===== config.mk =====
export PLATFORM = ihp-sg13g2
export DESIGN_NAME = square_dac_spi
export DESIGN_NICKNAME = d
export VERILOG_FILES = /design/src/rtl/square_dac_spi.sv
export SDC_FILE = /design/constraint.sdc
export NUM_CORES = 1
export LEC_CHECK = 0
export BUFFER_PORTS_ARGS = -buffer_cell sg13g2_buf_1
export CAP_MARGIN = 25
export CELL_PAD_IN_SITES_DETAIL_PLACEMENT = 1
export CELL_PAD_IN_SITES_GLOBAL_PLACEMENT = 2
export CORE_MARGIN = 20
export CORE_UTILIZATION = 38
export CTS_CLUSTER_SIZE = 5
export DETAILED_ROUTE_END_ITERATION = 7
export PLACE_DENSITY = 0.81
export SYNTH_ARGS = -nofsm -noshare
export SYNTH_HDL_FRONTEND = slang
export SYNTH_SLANG_ARGS = --single-unit

===== constraint.sdc =====
create_clock -name sysclk -period 1.5 [get_ports sysclk]
set_clock_uncertainty 0.1 [all_clocks]
set_input_delay 0.075 -clock sysclk [delete_from_list [all_inputs] [get_ports sysclk]]
set_output_delay 0.075 -clock sysclk [all_outputs]
set_load 0.01 [all_outputs]

===== src/rtl/square_dac_spi.sv =====
// square_dac_spi: samples the square-wave Pulse each update tick and ships a 16-bit frame to a 12-bit SPI DAC
// Ports:
//   sysclk, reset_n       clock, synchronous active-low reset
//   Pulse, Enable_SW_2    generator outputs, synchronised here
//   amp_hi, amp_lo        DAC codes for Pulse high/low
//   dac_cs_n/sclk/mosi    SPI pins (mode 0, MSB first)
//   busy, frame_done      FSM active, one-cycle end-of-frame pulse
//   overrun               sticky: a tick arrived while a frame was in progress
module square_dac_spi #(
  parameter int         SAMPLE_DIV = 100,
  parameter int         SCLK_DIV   = 2,
  parameter logic [3:0] DAC_CMD    = 4'h3,
  parameter logic [11:0] IDLE_CODE = 12'h800
) (
  input  logic        sysclk,
  input  logic        reset_n,
  input  logic        Pulse,
  input  logic        Enable_SW_2,
  input  logic [11:0] amp_hi,
  input  logic [11:0] amp_lo,
  output logic        dac_cs_n,
  output logic        dac_sclk,
  output logic        dac_mosi,
  output logic        busy,
  output logic        frame_done,
  output logic        overrun
);
  localparam int CW = $clog2(SAMPLE_DIV + 1);
  localparam int DW = $clog2(SCLK_DIV + 1);
  localparam logic [CW-1:0] CNT_MAX = CW'(SAMPLE_DIV - 1);
  localparam logic [DW-1:0] DIV_MAX = DW'(SCLK_DIV - 1);
  typedef enum logic [1:0] {IDLE, LOAD, SHIFT, HOLD} state_t;
  state_t st_q, st_d;
  logic [1:0] p_sync_q, e_sync_q;
  logic [CW-1:0] cnt_q, cnt_d;
  logic [DW-1:0] dv_q, dv_d;
  logic [3:0] bc_q, bc_d;
  // Bit 15 goes straight to mosi at LOAD, so only the remaining 15 bits are held.
  logic [14:0] sr_q, sr_d;
  logic sclk_q, sclk_d, cs_n_q, cs_n_d, mosi_q, mosi_d, done_q, done_d, ovr_q, ovr_d;
  logic tick;
  logic [15:0] word;
  assign tick = cnt_q == CNT_MAX;
  assign word = {DAC_CMD, !e_sync_q[1] ? IDLE_CODE : p_sync_q[1] ? amp_hi : amp_lo};
  always_comb begin
    st_d   = st_q;
    sr_d   = sr_q;
    dv_d   = dv_q;
    bc_d   = bc_q;
    sclk_d = sclk_q;
    cs_n_d = cs_n_q;
    mosi_d = mosi_q;
    done_d = 1'b0;
    ovr_d  = ovr_q | (tick & (st_q != IDLE));
    cnt_d  = tick ? '0 : cnt_q + CW'(1);
    case (st_q)
      IDLE: if (tick) begin
        st_d   = LOAD;
        sr_d   = word[14:0];
        cs_n_d = 1'b0;
        mosi_d = word[15];
      end
      LOAD: begin
        st_d = SHIFT;
        dv_d = '0;
        bc_d = '0;
      end
      SHIFT: begin
        dv_d = dv_q + DW'(1);
        if (dv_q == DIV_MAX) begin
          dv_d   = '0;
          sclk_d = ~sclk_q;
          // Falling edge: advance data, or close the frame after the 16th bit.
          if (sclk_q) begin
            if (bc_q == 4'd15) begin
              st_d   = HOLD;
              cs_n_d = 1'b1;
              mosi_d = 1'b0;
            end else begin
              bc_d   = bc_q + 4'd1;
              mosi_d = sr_q[14];
              sr_d   = {sr_q[13:0], 1'b0};
            end
          end
        end
      end
      HOLD: begin
        dv_d = dv_q + DW'(1);
        if (dv_q == DIV_MAX) begin
          st_d   = IDLE;
          dv_d   = '0;
          done_d = 1'b1;
        end
      end
      default: st_d = IDLE;
    endcase
  end
  always_ff @(posedge sysclk) begin
    if (!reset_n) begin
      st_q     <= IDLE;
      p_sync_q <= '0;
      e_sync_q <= '0;
      cnt_q    <= '0;
      dv_q     <= '0;
      bc_q     <= '0;
      sr_q     <= '0;
      sclk_q   <= 1'b0;
      cs_n_q   <= 1'b1;
      mosi_q   <= 1'b0;
      done_q   <= 1'b0;
      ovr_q    <= 1'b0;
    end else begin
      st_q     <= st_d;
      p_sync_q <= {p_sync_q[0], Pulse};
      e_sync_q <= {e_sync_q[0], Enable_SW_2};
      cnt_q    <= cnt_d;
      dv_q     <= dv_d;
      bc_q     <= bc_d;
      sr_q     <= sr_d;
      sclk_q   <= sclk_d;
      cs_n_q   <= cs_n_d;
      mosi_q   <= mosi_d;
      done_q   <= done_d;
      ovr_q    <= ovr_d;
    end
  end
  assign dac_cs_n   = cs_n_q;
  assign dac_sclk   = sclk_q;
  assign dac_mosi   = mosi_q;
  assign busy       = st_q != IDLE;
  assign frame_done = done_q;
  assign overrun    = ovr_q;
endmodule

==> results of run 1 <==
## worst max-delay path, cell delays in order (launching register included)
cell and delay, ps:
dfrbpq_1 250, buf_2 150, nor2b_1 220, buf_1 220, nand2_1 90, a21oi_1 80
mux2_2 120
## stage by stage
| step | area, um2 | hold WS (ps) | worst slack, ps |
|---|---|---|---|
| after floorplan | 4150 | 66.3 | 336 |
| after global placement | 4390 | 125 | 199 |
| after detailed placement | 4390 | 127 | 183 |
| after CTS | 4560 | 56.0 | 166 |
| after global routing | 4560 | 69.8 | 23.1 |
| final | 4560 | 53.0 | 172 |
## cells in the mapped netlist
master	instances
dfrbpq_1	39
a21oi_1	19
nand2_1	18
nor2_1	18
and2_1	17
mux2_1	14
nand3_1	12
inv_1	10
mux2_2	10
buf_1	9
o21ai_1	8
nand4_1	7
nor2b_1	5
xnor2_1	5
nand2b_1	4
nand3b_1	4
nor3_1	4
a221oi_1	3
and4_1	3
buf_2	3
or2_1	3
a21o_1	2
xor2_1	2
and2_2	1
and3_1	1
buf_16	1
buf_4	1
nor2b_2	1
tiehi	1
## cells in the final DEF, fill, tap and decap left out, drive strengths merged, types with 7 or more instances in the layout
master,netlist,final
nand3,12,12
dfrbpq,39,39
a21oi,19,19
mux2,24,24
tiehi,1,39
nor2,18,18
and2,18,18
o21ai,8,8
buf,14,62
nand4,7,7
nand2,18,18
inv,10,11
## sequential cells by signal, indices dropped and copies added (netlist names)
register and cells:
p_sync_q 2, overrun 1, bc_q 4, dv_q 2
e_sync_q 2, dac_cs_n 1, frame_done 1, dac_mosi 1
sr_q 15, dac_sclk 1, cnt_q 7, st_q 2
## area by class of cell
class | count | area share [%]
timing repair buffer | 55 | 9.39
inverter | 10 | 1.19
tie | 39 | 6.21
clock inverter | 1 | 0.119
multi-input combinational | 161 | 38.3
clock buffer | 9 | 2.87
sequential | 39 | 41.9
## logic make-up after synthesis
family                 Yosys count  share of synthesized area [%]
XOR/XNOR                         7                           2.63
AND/OR/NAND/NOR                 98                           22.6
multiplexers                    24                           11.7
flip-flops                      39                           49.4
other                            1                          0.188
buffers and inverters           24                           5.34
AO/OA/AOI/OAI                   32                           8.11
## metal layers
layer | global-route usage, % | vias to the layer above | part of all wire [%]
Metal1 | - | 936 | -
Metal2 | 13.2 | 711 | 57
Metal3 | 7.96 | 8 | 43
Metal4 | 0 | 0 | 0.22
Metal5 | 0 | - | 0
## worst paths after layout
kind                from     endpoint  depth (start not counted)
max              st_q[1]      sr_q[8]                          6
min reg2reg  e_sync_q[0]  e_sync_q[1]                          1
min              reset_n      bc_q[2]                          3
max reg2reg      st_q[1]      sr_q[8]                          6
## power groups by stage
| stage | combinational (mW) | sequential [mW] | clock (mW) |
|---|---|---|---|
| 2_1_floorplan | 0.0515 | 1.43 | 0 |
| 5_1_grt | 0.0937 | 1.42 | 0.513 |
| 3_3_place_gp | 0.0786 | 1.44 | 0 |
| 3_5_place_dp | 0.0792 | 1.44 | 0 |
| 6_report | 0.0829 | 1.42 | 0.453 |
| 4_1_cts | 0.0828 | 1.42 | 0.469 |
## timing repair
action                                 in CTS  in global routing
setup buffers                               0                  0
setup endpoints to repair                   0                  0
endpoints found under the hold margin       2                  0
hold buffers                                2                  0
==> results.md, run 1 <==
- CTS Root Cell: buf_4
- Average vias per placed instance: 5.27
- Final Hold Viols: 0
- Routed len/inst: 21.9 um
- CTS Buf Count: 9
- Post-synthesis sequential area ratio: 49.4%
- Antenna diodes: 0
- Internal Power: 1.67 mW
- Core box area: 9480 um2
- GP Congestion: 0.480
- Area taken by multi-input logic gates: 1750 um2
- Io pins: 34
- Metal3 routed WL: 2.94 mm
- Input/output buffers: 33
- Yosys reg bits: 39
- Slew headroom: 90.8%
- Worst EP required: 1510 ps
- Area grow syn2layout: 17.8%
- Top cells by area, synth: dfrbpq_1, mux2_1, mux2_2
- Area share of the largest cell type after synthesis: 49.4%
- MaxCap Viol Count: 0
- Fmax achieved: 753 MHz
- Dpl hpwl: 5.53 mm
- Share of layout cells above drive strength 1: 7.64%
- Grt ovf: 0
- VDD IR max: 0.00296 V
- Hold WC Path Type: input pin to register
- Psw: 0.282 mW
- Leakage power: 296 nW
- Site row count: 25
- Dpl cells: 302
- Number of global-route vias before repair: 1,886
- Setup TNS: 0 ps
- FILL cells: 665
- Metal4 wire length: 15 um
- Clock latency on the worst-skew pair: 230 ps
- GR Util All Layers: 5.13%
- Die Y-Extent: 141 um
- Antenna violations before repair: 0
- WL final: 6.88 mm
- Clock Power Share: 23.2%
- Max-fanout violation count: 0
- Leading area contributor after synthesis: dfrbpq_1
- Slew @ Worst Pin: 230 ps
- PD cells: 429 nW/um2
- Status: complete, no violations
- Fin crit period: 1330 ps
- Final Max Slew Viols: 0
- CTS clk-pin slew, worst paths: 40 ps
- PnR Total Power: 1.96 mW
- DRC errors left: 0
- DRT Pass-1 Iters: 4
- Crit start category: register
- Die area: 19,900 um2
- Antenna Nets Post-Route: 0
- Initial core utilization: 40.8%
- Tapcell count: 0
- Worst EP arrival: 1340 ps
- Cts repair resizes: 0
- Via Count: 1,655
- Distinct cell type count after synthesis: 29
- Metal2 wire length: 3.93 mm
- Final period util: 88.5%
- Crit Path Class: register to register
- Setup-failing EPs final: 0
- DR iter-0 viols: 70
- Htree depth: 3
- First-pass GRT wire length: 11.3 mm
- RSZ-0062 raised after global routing: false
- Part of the power in registers: 72.6%
- Die W: 141 um
- Worst reg2reg setup slack: 170 ps
- CTS tree: done
- Comb pwr share: 4.2%
- Mapped Cells: 225
- FF/Latch Area: 1910 um2
- Post-Syn Area per Cell: 17.2 um2
- Sink Count: 39
- Synth Warn #: 1
- Nets: 343
- Pin count of the biggest net entering global routing: 9
- Crit path max fanout: 8
- Post-route insts no fill: 314
- Sw frac: 14.4%
- Post-Syn Area: 3870 um2
- Clock Tree Buf Depth: 2
- Setup crit end kind: register
- Final Util: 48.1%
Power figures use the tool's default switching activity.
==> run 2, diff against run 1 <==
CAP_MARGIN = 20   (was 25)
CORE_UTILIZATION = 41   (was 38)
PLACE_DENSITY = 0.86   (was 0.81)
clock period = 1.6 ns   (was 1.5 ns; I/O delays follow)
==> run 2 against run 1 <==
Effect of this change:
- sequential cell count unchanged
- via count increased by 0.73%
- total power decreased by 6.1%
- setup slack improved by 41 ps
- die area decreased by 5.3%
- critical endpoint is now sr_q[5]
==> results.md, run 2 (same netlist as run 1, synthesis figures left out) <==
- Status: complete, no violations
- Setup bufs post-CTS: 0 (unchanged)
- Fin crit period: 1390 ps (+58.6 ps)
- Metal3 routed WL: 2.97 mm (+1.2%)
- CP bufs+invs: 1 (-1)
- Io pins: 34 (unchanged)
- Cell Chain, Critical Path: nand4_1 -> nand4_1 -> a21o_1 -> buf_2 -> mux2_2
- DRT Pass-1 Iters: 4 (unchanged)
- Nets: 338 (-1.5%)
- Metal4 wire length: 5 um (-67%)
- Commonest non-fill, non-tap cell in the layout: buf_1
- Metal2 usage: 13.4% (+0.21 points)
- Crit start category: register
- CTS Buf Count: 9 (unchanged)
- Routed len/inst: 22.1 um (+1.0%)
- Cell mode on critical path: nand4_1
- Dpl hpwl: 5.51 mm (-0.33%)
- Metal3 Resource Use GR: 8.11% (+0.15 points)
- CTS clk-pin slew, worst paths: 40 ps (about the same)
- First-pass GRT wire length: 11.2 mm (-1.7%)
- Setup crit end kind: register
- Number of global-route vias before repair: 1,834 (-2.8%)
- Die area: 18,800 um2 (-5.3%)
- Grt ovf: 0 (unchanged)
- Fmax achieved: 721 MHz (-4.2%)
- FF/Latch Area: 1910 um2 (unchanged)
- Worst EP required: 1610 ps (+100 ps)
- Busiest layer in global routing: Metal2
- Die W: 137 um (-2.7%)
- Via Count: 1,667 (+0.73%)
- Setup-failing EPs final: 0 (unchanged)
- Htree depth: 3 (unchanged)
- Initial core utilization: 44.0% (+3.2 points)
- Crit path max fanout: 8 (unchanged)
- Pin count of the biggest net entering global routing: 9 (unchanged)
- Metal2 wire length: 3.86 mm (-1.6%)
- Setup TNS: 0 ps (unchanged)
- Area taken by multi-input logic gates: 1750 um2 (unchanged)
- CTS tree: done
- PD cells: 406 nW/um2 (-5.2%)
- MaxCap Viol Count: 0 (unchanged)
- Top flop regs: sr_q x15, cnt_q x7, bc_q x4
- WL final: 6.84 mm (-0.57%)
- Clock Tree Buf Depth: 2 (unchanged)
- Max reg flops: 15 (unchanged)
- Clock latency on the worst-skew pair: 230 ps (about the same)
- CTS Root Cell: buf_4
- Top reg by flops: sr_q
- GP Congestion: 0.482 (+0.46%)
- Antenna diodes: 0 (unchanged)
- DRC errors left: 0 (unchanged)
- Antenna violations before repair: 0 (unchanged)
- Crit Path Class: register to register
- FILL cells: 617 (-7.2%)
- Site row count: 24 (-4.0%)
- Hold WC Path Type: input pin to register
- Tapcell count: 0 (unchanged)
- Die Y-Extent: 137 um (-2.7%)
- Sink Count: 39 (unchanged)
- GR Util All Layers: 5.22% (+0.091 points)
- CP delay by family, top: simple AND/OR/NAND/NOR gates
- Crit-path slowest cell: dfrbpq_1
- GR Util Metal4: 0% (unchanged)
- Average vias per placed instance: 5.39 (+2.4%)
- Share of layout cells above drive strength 1: 7.44% (-0.20 points)
- CP max stage delay: 260 ps (about the same)
- Worst EP arrival: 1400 ps (+60 ps)
- DR iter-0 viols: 76 (+8.6%)
- Area grow syn2layout: 16.6%
- Final Max Slew Viols: 0 (unchanged)
- Input/output buffers: 33 (unchanged)
- Final period util: 86.6% (-1.9 points)
- Final Hold Viols: 0 (unchanged)
- Antenna Nets Post-Route: 0 (unchanged)
- Max-fanout violation count: 0 (unchanged)
- Leakage power: 253 nW (-15%)
- Core box area: 8800 um2 (-7.2%)
- VDD IR max: 0.00245 V (-17%)
- Worst Hold Slack: 115 ps (+61.6 ps)
- Slew @ Worst Pin: 257 ps (+26.9 ps)
- Slew headroom: 89.8% (-1.1 points)
- Most frequent cells in the layout: buf_1, dfrbpq_1, tiehi
- RSZ-0062 raised after global routing: false
-- run 2: changes by cell type in the layout (fill, tap and decap cells not counted) --
cell   before  now
buf_4      10    9
buf_1      50   46
-- run 2: worst reg2reg max path, stage delays in order, from the launching register on --
cell	delay, ps
dfrbpq_1	260
nand4_1	230
nand4_1	120
a21o_1	200
buf_2	170
mux2_2	200
-- run 2: power by group --
group | switching (mW) | internal, mW | total [mW]
Clock | 0.220 | 0.208 | 0.429
Sequential | 0.00611 | 1.32 | 1.33
Combinational | 0.0408 | 0.0358 | 0.0766
Total | 0.267 | 1.57 | 1.84
-- run 2: layout make-up --
cell class,count,share of cell area [%]
tie,39,6.27
timing repair buffer,50,8.52
inverter,10,1.21
clock inverter,1,0.121
clock buffer,9,2.89
multi-input combinational,161,38.7
sequential,39,42.3
-- run 2: worst paths after layout --
check | start | end | slack, ps | cells past startpoint
worst min register to register | p_sync_q[0] | p_sync_q[1] | 160 | 1
worst min-delay path | reset_n | sr_q[3] | 110 | 3
worst max-delay path | bc_q[0] | sr_q[5] | 210 | 5
worst max register to register | bc_q[0] | sr_q[5] | 210 | 5
-- run 2: layer usage --
layer / up-vias / part of all wire [%]
Metal3: 4 / 43
Metal4: 0 / 0.073
Metal5: - / 0
Metal2: 736 / 56
Metal1: 927 / -
-- run 2: per-stage QoR --
step / instances / setup slack (ps) / utilization (%) / power (mW) / area [um2]
final: 309 / 214 / 51.3 / 1.84 / 4510
after CTS: 309 / 215 / 51.3 / 1.85 / 4510
after global placement: 297 / 266 / 49.4 / 1.42 / 4350
after detailed placement: 297 / 225 / 49.4 / 1.42 / 4350
after global routing: 309 / 128 / 51.3 / 1.90 / 4510
after floorplan: 263 / 436 / - / 1.39 / 4150
-- run 2: repair_timing --
item                                   in CTS  in global routing
hold buffers                                2                  0
resized for setup                           0                  0
endpoints found under the hold margin       2                  0
==> run 3, diff against run 2 <==
CORE_ASPECT_RATIO = 0.75   (was unset)
==> run 3 against run 2 <==
Effect of this change:
- setup slack worse by 98 ps
- cell area is 0.16% higher
- register-to-register slack worse by 98 ps
- total power is essentially flat
- via count shrank 1.8%
- final cell count increased by 0.32%
- clock-buffer cell count is the same
- combinational power up 0.8%
- sequential share of layout area shrank 0.068 points
- non-clock buffer count rose by 1
- sequential cell count stayed put
- global-route usage is 0.43 points higher
- critical path type unchanged
==> results.md, run 3 (same netlist as run 1, synthesis figures left out) <==
- Hold Crit Depth: 3 (unchanged)
- Core box area: 8880 um2 (+0.93%)
- Area grow syn2layout: 16.8%
- CTS clk-pin slew, worst paths: 40 ps (about the same)
- Average vias per placed instance: 5.28 (-2.1%)
- RR Endpoint: sr_q[5]
- Antenna Nets Post-Route: 0 (unchanged)
- GR Util All Layers: 5.65% (+0.43 points)
- Clock Tree Buf Depth: 2 (unchanged)
- Slew headroom: 89.7% (about the same)
- DRC errors left: 0 (unchanged)
- Antenna violations before repair: 0 (unchanged)
- Final Hold Viols: 0 (unchanged)
- Fmax achieved: 674 MHz (-6.6%)
- Die Y-Extent: 124 um (-9.5%)
- Dpl hpwl: 5.85 mm (+6.1%)
- Max reg flops: 15 (unchanged)
- Htree depth: 3 (unchanged)
- CTS Root Cell: buf_4
- Hold_sp: reset_n
- PD cells: 406 nW/um2 (-0.22%)
- VDD IR max: 0.00314 V (+28%)
- DRT Pass-1 Iters: 4 (unchanged)
- Nets: 339 (+0.30%)
- Setup crit end kind: register
- Share of layout cells above drive strength 1: 7.42% (-0.024 points)
- Top reg by flops: sr_q
- Final period util: 92.8% (+6.1 points)
- Worst EP arrival: 1490 ps (+90 ps)
- RR Startpoint: bc_q[0]
- Setup-failing EPs final: 0 (unchanged)
- Sink Count: 39 (unchanged)
- Tapcell count: 0 (unchanged)
- Commonest non-fill, non-tap cell in the layout: buf_1
- CTS Buf Count: 9 (unchanged)
- Via Count: 1,637 (-1.8%)
- Fin crit period: 1480 ps (+98.3 ps)
- Leakage power: 260 nW (+2.5%)
- Worst reg2reg setup slack: 120 ps (-100 ps)
- Input/output buffers: 33 (unchanged)
- Final Max Slew Viols: 0 (unchanged)
- Setup TNS: 0 ps (unchanged)
- Top flop regs: sr_q x15, cnt_q x7, bc_q x4
- Slew @ Worst Pin: 259 ps (+2.02 ps)
- Dpl cells: 298 (+0.34%)
- Die W: 152 um (+11%)
- Worst R2R Path Depth: 5 (unchanged)
- Crit Path Class: register to register
- Crit start category: register
- Most frequent cells in the layout: buf_1, dfrbpq_1, tiehi
- DR iter-0 viols: 47 (-38%)
- Cts repair resizes: 0 (unchanged)
- Die area: 18,900 um2 (+0.43%)
- Clock latency on the worst-skew pair: 230 ps (about the same)
- Post-route insts no fill: 310 (+0.32%)
- First-pass GRT wire length: 11.8 mm (+5.4%)
- Number of global-route vias before repair: 1,829 (-0.27%)
- Max-fanout violation count: 0 (unchanged)
- WL final: 7.24 mm (+5.8%)
- Pin count of the biggest net entering global routing: 9 (unchanged)
- Crit path max fanout: 8 (unchanged)
- Routed len/inst: 23.3 um (+5.5%)
- MaxCap Viol Count: 0 (unchanged)
- Hold Crit Endpoint: sr_q[0]
- CTS tree: done
- Worst EP required: 1610 ps (about the same)
- Grt ovf: 0 (unchanged)
- RSZ-0062 raised after global routing: false
- GP Congestion: 0.478 (-0.77%)
- Antenna diodes: 0 (unchanged)
- Initial core utilization: 43.6% (-0.40 points)
- Io pins: 34 (unchanged)
- Site row count: 21 (-13%)
- Hold WC Path Type: input pin to register
- Status: complete, no violations
-- run 3: area by class of cell --
type | instances | area, um2
timing repair buffer | 51 | 392
tie | 39 | 283
fill | 618 | 4360
multi-input combinational | 161 | 1750
clock buffer | 9 | 131
inverter | 10 | 54.4
clock inverter | 1 | 5.44
sequential | 39 | 1910
-- run 3: power by group --
group | internal (mW) | switching (mW)
Combinational | 0.0356 | 0.0416
Clock | 0.208 | 0.219
Sequential | 1.32 | 0.00615
-- run 3: worst max-delay path: stages, from the launching register on --
cell and delay (ps):
dfrbpq_1 260, nand4_1 230, nand4_1 130, a21o_1 260, buf_2 190, mux2_2 200
-- run 3: worst max path at each step --
stage | start | to | depth (start not counted)
after floorplan | cnt_q[0] | sr_q[13] | 6
after global placement | bc_q[0] | sr_q[5] | 5
after detailed placement | bc_q[0] | sr_q[4] | 5
after CTS | bc_q[0] | sr_q[5] | 5
after global routing | bc_q[0] | sr_q[5] | 5
final | bc_q[0] | sr_q[5] | 5
-- run 3: what timing repair did --
item / CTS / global route
hold endpoints to repair: 2 / 0
setup buffers: 0 / 0
hold buffers: 2 / 0
-- run 3: stage by stage --
stage	instance area [um2]	power [mW]	utilization, %	hold slack [ps]	worst slack, ps
after floorplan	4150	1.39	-	71.3	436
after global placement	4350	1.42	49.0	133	206
after detailed placement	4350	1.42	49.0	135	130
after CTS	4520	1.85	50.9	129	110
after global routing	4520	1.90	50.9	115	52.3
final	4520	1.83	50.9	125	115
-- run 3: layer usage --
| metal | part of all wire [%] | wire [um] | track usage [%] |
|---|---|---|---|
| Metal2 | 56 | 4080 | 14.7 |
| Metal4 | 0.66 | 48 | 0 |
| Metal5 | 0 | 0 | 0 |
| Metal3 | 43 | 3100 | 8.62 |
